<file path="src/rtl/rv32_pkg.sv">
// rv32_pkg: shared RV32I definitions used by the encoder and the decoder.
//   - instruction format codes (FMT_R..FMT_J)
//   - major opcode constants
//   - signed immediate range limits for the I/S, B and J formats
package rv32_pkg;

  typedef enum logic [2:0] {
    FMT_R = 3'd0,
    FMT_I = 3'd1,
    FMT_S = 3'd2,
    FMT_B = 3'd3,
    FMT_U = 3'd4,
    FMT_J = 3'd5
  } fmt_e;

  localparam logic [6:0] OP_LUI    = 7'b0110111;
  localparam logic [6:0] OP_AUIPC  = 7'b0010111;
  localparam logic [6:0] OP_JAL    = 7'b1101111;
  localparam logic [6:0] OP_JALR   = 7'b1100111;
  localparam logic [6:0] OP_BRANCH = 7'b1100011;
  localparam logic [6:0] OP_LOAD   = 7'b0000011;
  localparam logic [6:0] OP_STORE  = 7'b0100011;
  localparam logic [6:0] OP_IMM    = 7'b0010011;
  localparam logic [6:0] OP_REG    = 7'b0110011;
  localparam logic [6:0] OP_SYSTEM = 7'b1110011;

  // Inclusive signed ranges of the encodable immediates.
  localparam logic signed [31:0] IMM12_MIN = -32'sd2048;
  localparam logic signed [31:0] IMM12_MAX = 32'sd2047;
  localparam logic signed [31:0] IMMB_MIN  = -32'sd4096;
  localparam logic signed [31:0] IMMB_MAX  = 32'sd4094;
  localparam logic signed [31:0] IMMJ_MIN  = -32'sd1048576;
  localparam logic signed [31:0] IMMJ_MAX  = 32'sd1048574;

endpackage

</file>
<file path="src/rtl/rv32_imm_pack.sv">
// rv32_imm_pack: purely combinational RV32I field packer.
// Ports:
//   fmt      format code (FMT_R..FMT_J, 6/7 illegal)
//   opcode, funct3, funct7, rs1, rs2, rd   raw instruction fields
//   imm      sign-extended immediate (byte offset for B/J, full value for U)
//   inst     packed 32-bit instruction word
//   legal    1 when the immediate fits the format and the opcode is 32-bit
module rv32_imm_pack
  import rv32_pkg::*;
(
  input  logic [2:0]  fmt,
  input  logic [6:0]  opcode,
  input  logic [2:0]  funct3,
  input  logic [6:0]  funct7,
  input  logic [4:0]  rs1,
  input  logic [4:0]  rs2,
  input  logic [4:0]  rd,
  input  logic [31:0] imm,
  output logic [31:0] inst,
  output logic        legal
);

  logic signed [31:0] simm;
  assign simm = $signed(imm);

  always_comb begin
    inst  = '0;
    legal = 1'b0;
    case (fmt)
      FMT_R: begin
        inst  = {funct7, rs2, rs1, funct3, rd, opcode};
        legal = 1'b1;
      end
      FMT_I: begin
        inst  = {imm[11:0], rs1, funct3, rd, opcode};
        legal = (simm >= IMM12_MIN) && (simm <= IMM12_MAX);
      end
      FMT_S: begin
        inst  = {imm[11:5], rs2, rs1, funct3, imm[4:0], opcode};
        legal = (simm >= IMM12_MIN) && (simm <= IMM12_MAX);
      end
      FMT_B: begin
        inst  = {imm[12], imm[10:5], rs2, rs1, funct3, imm[4:1], imm[11], opcode};
        legal = (simm >= IMMB_MIN) && (simm <= IMMB_MAX) && !imm[0];
      end
      FMT_U: begin
        inst  = {imm[31:12], rd, opcode};
        legal = (imm[11:0] == 12'd0);
      end
      FMT_J: begin
        inst  = {imm[20], imm[10:1], imm[11], imm[19:12], rd, opcode};
        legal = (simm >= IMMJ_MIN) && (simm <= IMMJ_MAX) && !imm[0];
      end
      default: begin
        inst  = '0;
        legal = 1'b0;
      end
    endcase
    // Compressed-encoding opcodes cannot be produced by this encoder.
    if (opcode[1:0] != 2'b11) legal = 1'b0;
  end

endmodule

</file>
<file path="src/rtl/rv32_inst_encoder.sv">
// rv32_inst_encoder: packs decoded RV32I field bundles into instruction
// words and tags each with a sequential byte address for loading memory.
// Ports:
//   clk, rst         clock, synchronous active-high reset
//   clear            synchronous restart of count/address/error state
//   in_valid/in_ready + in_fmt..in_imm    field bundle input
//   out_valid/out_ready + out_inst/out_addr   registered word output
//   full             DEPTH words emitted, input stalled
//   err, err_cnt     sticky drop flag and saturating drop count
//
// Handshake: a transfer happens on a rising edge where valid && ready.
// The producer holds its payload stable while valid && !ready; ready may
// depend combinationally on the consumer's ready (in_ready follows
// out_ready so a new bundle can enter while the held word drains).
module rv32_inst_encoder
  import rv32_pkg::*;
#(
  parameter logic [31:0] BASE_ADDR = 32'h8000_0000,
  parameter int unsigned DEPTH     = 1024
) (
  input  logic        clk,
  input  logic        rst,
  input  logic        clear,
  input  logic        in_valid,
  output logic        in_ready,
  input  logic [2:0]  in_fmt,
  input  logic [6:0]  in_opcode,
  input  logic [2:0]  in_funct3,
  input  logic [6:0]  in_funct7,
  input  logic [4:0]  in_rs1,
  input  logic [4:0]  in_rs2,
  input  logic [4:0]  in_rd,
  input  logic [31:0] in_imm,
  output logic        out_valid,
  input  logic        out_ready,
  output logic [31:0] out_inst,
  output logic [31:0] out_addr,
  output logic        full,
  output logic        err,
  output logic [15:0] err_cnt
);

  localparam int CW = $clog2(DEPTH + 1);

  logic [CW-1:0] count;
  logic [31:0]   next_addr;  // address the next legal word will receive
  logic [31:0]   packed_inst;
  logic          legal;
  logic          accept;

  rv32_imm_pack u_pack (
    .fmt    (in_fmt),
    .opcode (in_opcode),
    .funct3 (in_funct3),
    .funct7 (in_funct7),
    .rs1    (in_rs1),
    .rs2    (in_rs2),
    .rd     (in_rd),
    .imm    (in_imm),
    .inst   (packed_inst),
    .legal  (legal)
  );

  assign full     = (count == CW'(DEPTH));
  // clear blocks acceptance so a bundle is never half-taken during restart.
  assign in_ready = !clear && !full && (!out_valid || out_ready);
  assign accept   = in_valid && in_ready;

  always_ff @(posedge clk) begin
    if (rst || clear) begin
      out_valid <= 1'b0;
      out_inst  <= '0;
      out_addr  <= BASE_ADDR;
      next_addr <= BASE_ADDR;
      count     <= '0;
      err       <= 1'b0;
      err_cnt   <= '0;
    end else begin
      if (accept && legal) begin
        out_valid <= 1'b1;
        out_inst  <= packed_inst;
        out_addr  <= next_addr;
        next_addr <= next_addr + 32'd4;
        count     <= count + CW'(1);
      end else if (out_valid && out_ready) begin
        out_valid <= 1'b0;
      end
      // Dropped bundles still complete their handshake.
      if (accept && !legal) begin
        err <= 1'b1;
        if (err_cnt != 16'hFFFF) err_cnt <= err_cnt + 16'd1;
      end
    end
  end

endmodule

</file>
<file path="config.mk">
export PLATFORM = ihp-sg13g2
export DESIGN_NAME = rv32_inst_encoder
export DESIGN_NICKNAME = d
export VERILOG_FILES = /design/src/rtl/rv32_pkg.sv /design/src/rtl/rv32_imm_pack.sv /design/src/rtl/rv32_inst_encoder.sv
export SDC_FILE = /design/constraint.sdc
export NUM_CORES = 1
export LEC_CHECK = 0
export BUFFER_PORTS_ARGS = -buffer_cell sg13g2_buf_2
export CAP_MARGIN = 25
export CORE_ASPECT_RATIO = 0.75
export CORE_UTILIZATION = 40
export DETAILED_ROUTE_END_ITERATION = 7
export GPL_TIMING_DRIVEN = 0
export SYNTH_ARGS = -nofsm -noshare
export SYNTH_HDL_FRONTEND = slang
export SYNTH_SLANG_ARGS = --single-unit
</file>
<file path="constraint.sdc">
create_clock -name clk -period 1.31 [get_ports clk]
set_input_delay 0.131 -clock clk [delete_from_list [all_inputs] [get_ports clk]]
set_output_delay 0.131 -clock clk [all_outputs]
set_load 0.005 [all_outputs]
</file>
==> impl_metrics.env, run 1 <==
export IMPL_grt_util_metal2=0.236
export IMPL_final_common_cell="buf_2"
export IMPL_crit_buf_inv=7
export IMPL_clkLatencyLatePin_ns=0.37
export IMPL_ir_drop_mv=15.3
export IMPL_fin_setup_tns_ns=-21.73
export IMPL_crit_path_start="out_valid"
export IMPL_drcViolationCount=0
export IMPL_clk_path_buf_depth=3
export IMPL_p_clk_frac=0.482
export IMPL_regToRegSetupSlack_ns=-0.29
export IMPL_dp_hpwl_mm=24.8
export IMPL_critical_path_max_stage_delay_ns=0.18
export IMPL_numCtsBuffers=49
export IMPL_endpoint="out_inst[2]"
export IMPL_switching_share=0.163
export IMPL_place_congestion=0.524
export IMPL_grt_overflow=0
export IMPL_slew_violations=0
export IMPL_synth_seq_cells=121
export IMPL_switching_power_w=0.00173
export IMPL_p_int_w=0.00886
export IMPL_grt_start_max_net_pins=17
export IMPL_fmax_mhz=625
export IMPL_core_sq_mm=0.0309
export IMPL_status="finished, violations left"
export IMPL_wl_per_cell_um=27.4
export IMPL_report_final_hold_viol_count=0
export IMPL_row_count=40
export IMPL_min_period_over_period=1.22
export IMPL_grtUsagemetal4=0.00174
export IMPL_timing_final_ws_setup_ns=-0.290
export IMPL_initial_core_util=0.408
export IMPL_dp_slack_ns=-1.36
export IMPL_dr_pass1_iters=4
export IMPL_die_w_um=240
export IMPL_netlist_area_sq_mm=0.0126
export IMPL_r2r_start="out_valid"
export IMPL_p_leak_nw=891
export IMPL_antenna_found_initial=0
export IMPL_viasPerCell=5.64
export IMPL_crit_path_start_kind="flip-flop"
export IMPL_drv_fanout=1
export IMPL_cts_root_buf="buf_8"
export IMPL_clk_pin_slew_ns=0.02
export IMPL_grt_first_pass_wirelength_mm=51.6
export IMPL_avgSynthCellArea_sq_um=16.0
export IMPL_well_tap_count=0
export IMPL_power_density_mw_per_mm2=534
export IMPL_cts_sinks=121
export IMPL_cp_depth=14
export IMPL_pwr_share_comb=0.046
export IMPL_hold_depth=4
export IMPL_hp_class="in -> reg"
export IMPL_cts_tree="built"
export IMPL_path_max_fanout=8
export IMPL_gr_max_usage_layer="Metal2"
export IMPL_cts_max_level=5
export IMPL_crit_family="buffers and inverters"
export IMPL_crit_top_cell="buf_16"
export IMPL_cap_viol_max_count=0
export IMPL_io_pins=156
export IMPL_first_global_vias=7378
export IMPL_n_antenna_cell=0
export IMPL_synth_seq_area_share=0.470
export IMPL_netlist_instances=787
export IMPL_wl_mm=34.4
export IMPL_setup_violations=118
export IMPL_dieArea_sq_mm=0.0453
export IMPL_power_frac_seq=0.473
export IMPL_worstPathArrival_ns=1.83
export IMPL_crit_required_ns=1.54
export IMPL_r2r_end="out_inst[2]"
export IMPL_route_antenna_remaining_nets=0
export IMPL_synth_area_leaders="dfrbpq_1 47%, a21oi_1 8.5%, nand2b_1 6.4%"
export IMPL_timing_worst_setup_path_type="reg -> reg"
export IMPL_fin_skew_ns=0.00693
export IMPL_cpMaxStageDelayCell="dfrbpq_2"
export IMPL_drive_gt1_frac=0.330
export IMPL_first_iter_violations=311
export IMPL_synth_distinct_cells=36
export IMPL_rsz0062_at_grt="true"
export IMPL_vias=7077
export IMPL_worstMarginPinSlew_ns=0.288
export IMPL_use_metal3=0.165
export IMPL_min_period_ns=1.60
export IMPL_area_delta_synth_final_pct=57.4
export IMPL_final_cell_mix="167 x buf_2, 121 x tiehi, 105 x dfrbpq_1"
export IMPL_crit_path_end_kind="flip-flop"
export IMPL_grt_total_usage=0.0988
export IMPL_hold_ws_ns=0.0536
export IMPL_synth_warnings=1
export IMPL_crit_chain="nand2b_1 -> nand3b_1 -> buf_2 -> nor2_2 -> nand2_2 -> a221oi_1 -> buf_4 -> buf_16 -> buf_16 -> buf_16 -> buf_16 -> buf_16 -> nand2b_1 -> a21oi_2"
export IMPL_final_nets=1321
export IMPL_yosysTopAreaCell="dfrbpq_1"
export IMPL_fp_dieH_um=189
export IMPL_synth_top_area_frac=0.470
export IMPL_reg2reg_depth=14
export IMPL_violations="fanout limit, setup timing"
export IMPL_placement_io_buffers=151
export IMPL_slew_headroom=0.885
cells by family after synthesis:
kind of cell,share of synthesized area
buf+inv,0.0907
xor+xnor,0.00576
simple gates,0.245
other cells,0.00115
flops,0.470
compound gates,0.160
mux,0.0273
per-stage QoR:
| step | util | total power, W | std cells | cell area, sq um |
|---|---|---|---|---|
| final | 0.642 | 0.0106 | 1254 | 19800 |
| after global placement | 0.489 | 0.00540 | 1059 | 15100 |
| after detailed placement | 0.501 | 0.00543 | 1108 | 15500 |
| after global routing | 0.642 | 0.0109 | 1254 | 19800 |
| after floorplan | - | 0.00526 | 908 | 13800 |
| after CTS | 0.620 | 0.0106 | 1241 | 19200 |
registers in the layout, indices dropped and copies added, names as in the netlist:
register	flops
count	11
next_addr	30
out_inst	32
out_addr	30
out_valid	1
err_cnt	16
err	1
layer usage:
| metal | vias up | wire length [um] |
|---|---|---|
| Metal4 | 0 | 1120 |
| Metal5 | - | 0 |
| Metal1 | 3659 | - |
| Metal2 | 3222 | 17900 |
| Metal3 | 196 | 15300 |
final cells by class:
| cell class | count | area (sq um) |
|---|---|---|
| sequential | 121 | 5960 |
| timing repair buffer | 300 | 4160 |
| clock inverter | 7 | 38.1 |
| fill | 1502 | 11100 |
| tie | 123 | 893 |
| clock buffer | 49 | 1500 |
| multi-input combinational | 559 | 6000 |
| buffer | 58 | 1090 |
| inverter | 37 | 203 |
Yosys cell counts:
cell type	instances
nand2b_1	89
a21o_1	27
and4_1	6
buf_16	1
buf_8	20
nand2_2	1
nor3_1	8
or4_1	2
nand4_1	20
nand3b_1	2
buf_1	26
xnor2_1	4
or2_1	2
o21ai_1	27
nor4_2	3
a22oi_1	26
buf_4	8
nor2_1	27
or3_1	14
a221oi_1	5
and2_1	26
and3_1	4
buf_2	13
nor3_2	1
nor2b_1	9
a21oi_1	118
dfrbpq_1	121
nand2_1	52
nand3_1	54
mux2_1	19
inv_1	36
inv_2	1
tiehi	1
tielo	1
xor2_1	1
nor4_1	12
worst min path at each step:
| stage | start | end | slack [ns] |
|---|---|---|---|
| after floorplan | in_opcode[2] | out_inst[2] | 0.24 |
| after global placement | out_inst[0] | out_inst[0] | 0.28 |
| after detailed placement | out_inst[0] | out_inst[0] | 0.29 |
| after CTS | in_imm[19] | out_inst[19] | 0.02 |
| after global routing | in_imm[17] | out_inst[17] | 0.02 |
| final | in_imm[19] | out_inst[19] | 0.05 |
worst register-to-register path, delay by kind of cell, from the launching register on:
| kind | cells | stage delay [ns] |
|---|---|---|
| buf+inv | 7 | 0.68 |
| simple gates | 5 | 0.44 |
| compound gates | 2 | 0.17 |
| flops | 1 | 0.18 |
power by group through the flow:
stage	Clock (W)	Combinational, W	Sequential (W)
floorplan	0	0.000215	0.00504
global placement	0	0.000360	0.00504
detailed placement	0	0.000387	0.00504
CTS	0.00514	0.000449	0.00500
global route	0.00536	0.000526	0.00500
finish	0.00510	0.000482	0.00501
repair_timing:
action / 4_1_cts / 5_1_grt
hold buffers: 5 / 6
pin swaps: 84 / 54
setup endpoints to repair: 121 / 123
setup buffers: 81 / 24
endpoints found under the hold margin: 5 / 3
resized for setup: 211 / 75
No activity file was read; power rests on OpenSTA's default activity.
==> run 2, diff against run 1 <==
--- a/config.mk
+++ b/config.mk
@@ -11,6 +11,8 @@
 export CORE_UTILIZATION = 40
 export DETAILED_ROUTE_END_ITERATION = 7
 export GPL_TIMING_DRIVEN = 0
+export MAX_ROUTING_LAYER = Metal4
+export SKIP_LAST_GASP = 1
 export SYNTH_ARGS = -nofsm -noshare
 export SYNTH_HDL_FRONTEND = slang
 export SYNTH_SLANG_ARGS = --single-unit
==> impl_metrics.env, run 2 (synthesis gave the netlist of run 1 again) <==
export IMPL_min_period_ns=1.58
export IMPL_p_leak_nw=885
export IMPL_ir_drop_mv=10.9
export IMPL_placed_cell_area_sq_mm=0.0155
export IMPL_cts_root_buf="buf_8"
export IMPL_violations="fanout limit, setup timing"
export IMPL_clk_pin_slew_ns=0.02
export IMPL_timing_final_ws_setup_ns=-0.273
export IMPL_grt_first_pass_wirelength_mm=51.6
export IMPL_route_antenna_remaining_nets=0
export IMPL_status="finished, violations left"
export IMPL_slew_headroom=0.888
export IMPL_n_antenna_cell=0
export IMPL_dr_pass1_iters=4
export IMPL_largest_register_ffs=32
export IMPL_pwr_share_comb=0.046
export IMPL_antenna_found_initial=0
export IMPL_place_congestion=0.651
export IMPL_wl_mm=34.4
export IMPL_largest_registers="out_inst (32), next_addr (30), out_addr (30)"
export IMPL_crit_required_ns=1.54
export IMPL_vias=7152
export IMPL_crit_path_end_kind="flip-flop"
export IMPL_initial_core_util=0.408
export IMPL_crit_top_cell="buf_16"
export IMPL_crit_family="buffers and inverters"
export IMPL_critical_path_max_stage_delay_ns=0.22
export IMPL_fmax_mhz=632
export IMPL_power_density_mw_per_mm2=533
export IMPL_multi_input_area_sq_mm=0.00598
export IMPL_switching_power_w=0.00172
export IMPL_cts_max_level=5
export IMPL_io_pins=156
export IMPL_numCtsBuffers=49
export IMPL_fin_skew_ns=0.00571
export IMPL_power_frac_seq=0.473
export IMPL_clkLatencyLatePin_ns=0.37
export IMPL_cts_tree="built"
export IMPL_setup_violations=117
export IMPL_grt_total_usage=0.137
export IMPL_p_int_w=0.00886
export IMPL_drive_gt1_frac=0.333
export IMPL_crit_chain="nor2_1 -> and4_1 -> buf_8 -> nor2_2 -> nand2_2 -> a221oi_1 -> buf_4 -> buf_16 -> buf_16 -> buf_16 -> buf_16 -> nand3_1 -> a21oi_1"
export IMPL_p_clk_frac=0.481
export IMPL_final_nets=1326
export IMPL_die_w_um=240
export IMPL_cpMaxStageDelayCell="dfrbpq_1"
export IMPL_min_period_over_period=1.21
export IMPL_worstMarginPinSlew_ns=0.281
export IMPL_fill_cells=1520
export IMPL_drv_fanout=1
export IMPL_worstPathArrival_ns=1.81
export IMPL_grt_overflow=0
export IMPL_hold_ws_ns=0.0497
export IMPL_well_tap_count=0
export IMPL_seq_area_sq_mm=0.00596
export IMPL_timing_worst_setup_path_type="reg -> reg"
export IMPL_path_max_fanout=8
export IMPL_crit_buf_inv=6
export IMPL_hp_class="in -> reg"
export IMPL_dieArea_sq_mm=0.0453
export IMPL_row_count=40
export IMPL_placement_io_buffers=151
export IMPL_report_final_hold_viol_count=0
export IMPL_final_cell_mix="166 x buf_2, 121 x tiehi, 104 x dfrbpq_1"
export IMPL_clk_path_buf_depth=3
export IMPL_fp_dieH_um=189
export IMPL_grt_start_max_net_pins=17
export IMPL_area_delta_synth_final_pct=57.6
export IMPL_switching_share=0.163
export IMPL_cts_sinks=121
export IMPL_fin_area_sq_mm=0.0199
export IMPL_wl_per_cell_um=27.3
export IMPL_drcViolationCount=0
export IMPL_rsz0062_at_grt="true"
export IMPL_regMostFlops="out_inst"
export IMPL_cap_viol_max_count=0
export IMPL_final_common_cell="buf_2"
export IMPL_crit_path_start_kind="flip-flop"
export IMPL_first_iter_violations=306
export IMPL_first_global_vias=7423
export IMPL_core_sq_mm=0.0309
export IMPL_dp_hpwl_mm=24.8
export IMPL_slew_violations=0
export IMPL_viasPerCell=5.68
run 2: changes by cell type in the layout (fill, tap and decap cells not counted):
| cell | before | now |
|---|---|---|
| a21oi_1 | 80 | 83 |
| dfrbpq_1 | 105 | 104 |
| dlygate4sd3_1 | 11 | 5 |
| buf_8 | 64 | 74 |
| buf_1 | 96 | 100 |
| dfrbpq_2 | 16 | 17 |
| buf_2 | 167 | 166 |
| a21oi_2 | 38 | 35 |
| buf_4 | 9 | 10 |
| buf_16 | 60 | 57 |
run 2: worst paths after layout:
check,start,endpoint,slack (ns),cells past startpoint
worst max-delay path,count[1],out_inst[2],-0.27,13
worst min register to register,out_addr[14],out_addr[14],0.30,2
worst max register to register,count[1],out_inst[2],-0.27,13
worst min-delay path,in_imm[3],out_inst[10],0.05,4
run 2: final cells by class:
cell class,instances,share of cell area
Tie cell,123,0.0449
Multi-Input combinational cell,559,0.301
Timing Repair Buffer,305,0.210
Sequential cell,121,0.300
Clock inverter,7,0.00192
Buffer,58,0.0558
Inverter,37,0.0102
Clock buffer,49,0.0757
run 2: metal layers:
| layer | part of all wire | wire, um | GRT usage |
|---|---|---|---|
| Metal3 | 0.45 | 15300 | 0.163 |
| Metal4 | 0.035 | 1220 | 0.00174 |
| Metal5 | 0 | 0 | - |
| Metal2 | 0.52 | 17800 | 0.237 |
run 2: timing repair:
item | 4_1_cts | 5_1_grt
pin swaps | 77 | 68
resized for setup | 193 | 104
hold endpoints to repair | 5 | 0
hold buffers | 5 | 0
endpoints found under the setup margin | 121 | 123
setup buffers | 81 | 35
run 2: worst min-delay path, stage by stage:
cell and delay (ns):
buf_16 0.06, a22oi_1 0.06, nand2b_1 0.08, a21oi_1 0.05
run 2: metrics by stage:
step | utilization | cells | TNS, ns | total power (W) | setup slack (ns)
floorplan | - | 908 | -7.00 | 0.00526 | -0.0904
global placement | 0.489 | 1059 | -39.65 | 0.00540 | -0.409
detailed placement | 0.501 | 1108 | -110.19 | 0.00543 | -1.36
CTS | 0.615 | 1241 | -15.96 | 0.0106 | -0.208
global route | 0.642 | 1259 | -33.54 | 0.0109 | -0.375
finish | 0.642 | 1259 | -21.79 | 0.0106 | -0.273
run 2: power groups by stage:
| stage | combinational (W) | clock (W) | sequential [W] |
|---|---|---|---|
| CTS | 0.000445 | 0.00514 | 0.00500 |
| detailed placement | 0.000387 | 0 | 0.00504 |
| global placement | 0.000360 | 0 | 0.00504 |
| floorplan | 0.000215 | 0 | 0.00504 |
| global route | 0.000524 | 0.00535 | 0.00500 |
| finish | 0.000482 | 0.00509 | 0.00501 |
==> run 3, diff against run 2 <==
--- a/config.mk
+++ b/config.mk
@@ -12,6 +12,8 @@
 export DETAILED_ROUTE_END_ITERATION = 7
 export GPL_TIMING_DRIVEN = 0
 export MAX_ROUTING_LAYER = Metal4
+export PLACE_DENSITY = 0.65
+export RECOVER_POWER = 50
 export SKIP_LAST_GASP = 1
 export SYNTH_ARGS = -nofsm -noshare
 export SYNTH_HDL_FRONTEND = slang
==> impl_metrics.env, run 3 (synthesis gave the netlist of run 1 again) <==
export IMPL_place_congestion=0.651
export IMPL_clk_pin_slew_ns=0.02
export IMPL_final_cell_mix="140 x buf_1, 126 x buf_2, 121 x tiehi"
export IMPL_viasPerCell=5.70
export IMPL_final_common_cell="buf_1"
export IMPL_r2r_start="count[1]"
export IMPL_dieArea_sq_mm=0.0453
export IMPL_cpMaxStageDelayCell="dfrbpq_1"
export IMPL_crit_chain="nor2_1 -> and4_1 -> buf_8 -> nor2_2 -> nand2_2 -> a221oi_1 -> buf_4 -> buf_16 -> buf_16 -> buf_16 -> buf_16 -> nand3_1 -> a21oi_1"
export IMPL_clk_path_buf_depth=3
export IMPL_cp_depth=13
export IMPL_fmax_mhz=630
export IMPL_switching_power_w=0.00173
export IMPL_min_period_ns=1.59
export IMPL_cts_tree="built"
export IMPL_crit_path_start_kind="flip-flop"
export IMPL_core_sq_mm=0.0309
export IMPL_numCtsBuffers=49
export IMPL_crit_path_end_kind="flip-flop"
export IMPL_hold_ws_ns=0.0497
export IMPL_p_leak_nw=883
export IMPL_wl_per_cell_um=27.3
export IMPL_regMostFlops="out_inst"
export IMPL_drcViolationCount=0
export IMPL_power_frac_seq=0.473
export IMPL_grt_start_max_net_pins=17
export IMPL_total_power_w=0.0106
export IMPL_fin_area_sq_mm=0.0198
export IMPL_hold_depth=4
export IMPL_crit_path_start="count[1]"
export IMPL_report_final_hold_viol_count=0
export IMPL_slew_violations=0
export IMPL_antenna_found_initial=0
export IMPL_area_delta_synth_final_pct=57.0
export IMPL_p_int_w=0.00886
export IMPL_die_w_um=240
export IMPL_clkLatencyLatePin_ns=0.37
export IMPL_rsz0062_at_grt="true"
export IMPL_dp_hpwl_mm=24.8
export IMPL_grt_total_usage=0.137
export IMPL_grt_first_pass_wirelength_mm=51.6
export IMPL_grt_overflow=0
export IMPL_crit_family="buffers and inverters"
export IMPL_pwr_share_comb=0.046
export IMPL_min_period_over_period=1.21
export IMPL_fill_cells=1540
export IMPL_slew_headroom=0.887
export IMPL_timing_final_ws_setup_ns=-0.276
export IMPL_cap_viol_max_count=0
export IMPL_n_antenna_cell=0
export IMPL_r2r_end="out_inst[2]"
export IMPL_drv_fanout=1
export IMPL_reg2reg_depth=13
export IMPL_power_density_mw_per_mm2=535
export IMPL_vias=7177
export IMPL_well_tap_count=0
export IMPL_cts_sinks=121
export IMPL_setup_violations=117
export IMPL_drive_gt1_frac=0.301
export IMPL_worstPathArrival_ns=1.81
export IMPL_p_clk_frac=0.482
export IMPL_wl_mm=34.4
export IMPL_placement_io_buffers=151
export IMPL_largest_registers="out_inst (32), next_addr (30), out_addr (30)"
export IMPL_row_count=40
export IMPL_first_global_vias=7423
export IMPL_critical_path_max_stage_delay_ns=0.22
export IMPL_violations="fanout limit, setup timing"
export IMPL_first_iter_violations=303
export IMPL_crit_buf_inv=6
export IMPL_regToRegSetupSlack_ns=-0.28
export IMPL_endpoint="out_inst[2]"
export IMPL_status="finished, violations left"
export IMPL_largest_register_ffs=32
export IMPL_cts_root_buf="buf_8"
export IMPL_timing_worst_setup_path_type="reg -> reg"
export IMPL_initial_core_util=0.408
export IMPL_path_max_fanout=8
export IMPL_cts_max_level=5
export IMPL_fin_skew_ns=0.00650
export IMPL_crit_top_cell="buf_16"
export IMPL_switching_share=0.163
export IMPL_worstMarginPinSlew_ns=0.283
export IMPL_route_antenna_remaining_nets=0
export IMPL_ir_drop_mv=11.0
export IMPL_io_pins=156
export IMPL_hp_class="in -> reg"
export IMPL_placed_cell_area_sq_mm=0.0155
export IMPL_crit_required_ns=1.54
export IMPL_fp_dieH_um=189
export IMPL_final_nets=1326
export IMPL_dr_pass1_iters=4
==> run 3: timing repair <==
action / 4_1_cts / 5_1_grt
setup endpoints to repair: 121 / 123
hold endpoints to repair: 5 / 0
pin swaps: 77 / 68
setup buffers: 81 / 35
resized for setup: 193 / 104
hold buffers: 5 / 0
==> run 3: worst min path at each step <==
| stage | startpoint | end | slack (ns) |
|---|---|---|---|
| 6_report | in_imm[3] | out_inst[10] | 0.05 |
| 4_1_cts | in_imm[19] | out_inst[19] | 0.02 |
| 3_5_place_dp | out_inst[0] | out_inst[0] | 0.29 |
| 3_3_place_gp | out_inst[0] | out_inst[0] | 0.28 |
| 5_1_grt | in_imm[18] | out_inst[18] | 0.02 |
| 2_1_floorplan | in_opcode[2] | out_inst[2] | 0.24 |
==> run 3: per-stage QoR <==
step	setup WS [ns]	setup TNS [ns]	std cells	utilization
after floorplan	-0.0904	-7.00	908	-
after global placement	-0.409	-39.65	1059	0.489
after detailed placement	-1.36	-110.19	1108	0.501
after CTS	-0.208	-15.96	1241	0.615
after global routing	-0.375	-33.54	1259	0.640
final	-0.276	-21.85	1259	0.640
==> run 3: per-layer routing <==
layer | up-vias | share of wire | wire, um | GRT usage
Metal5 | - | 0 | 0 | -
Metal1 | 3668 | - | - | -
Metal4 | 0 | 0.035 | 1200 | 0.00174
Metal2 | 3320 | 0.52 | 17800 | 0.237
Metal3 | 189 | 0.45 | 15300 | 0.163
==> run 3: area by class of cell <==
| cell class | instances | area, sq um | area share |
|---|---|---|---|
| Multi-Input combinational cell | 559 | 5980 | 0.302 |
| Sequential cell | 121 | 5960 | 0.301 |
| Timing Repair Buffer | 305 | 4100 | 0.207 |
| Clock buffer | 49 | 1500 | 0.0760 |
| Buffer | 58 | 1110 | 0.0560 |
| Tie cell | 123 | 893 | 0.0451 |
| Inverter | 37 | 203 | 0.0103 |
| Clock inverter | 7 | 38.1 | 0.00193 |
==> run 3: worst reg2reg max path, stage by stage, from the launching register on <==
cell	delay, ns
dfrbpq_1	0.22
nor2_1	0.06
and4_1	0.11
buf_8	0.09
nor2_2	0.11
nand2_2	0.07
a221oi_1	0.14
buf_4	0.18
buf_16	0.08
buf_16	0.09
buf_16	0.08
buf_16	0.07
nand3_1	0.08
a21oi_1	0.09
==> run 3: power groups by stage <==
stage / Combinational, W / Clock (W) / Sequential (W)
finish: 0.000482 / 0.00510 / 0.00501
global route: 0.000524 / 0.00535 / 0.00500
CTS: 0.000445 / 0.00514 / 0.00500
detailed placement: 0.000387 / 0 / 0.00504
global placement: 0.000360 / 0 / 0.00504
floorplan: 0.000215 / 0 / 0.00504
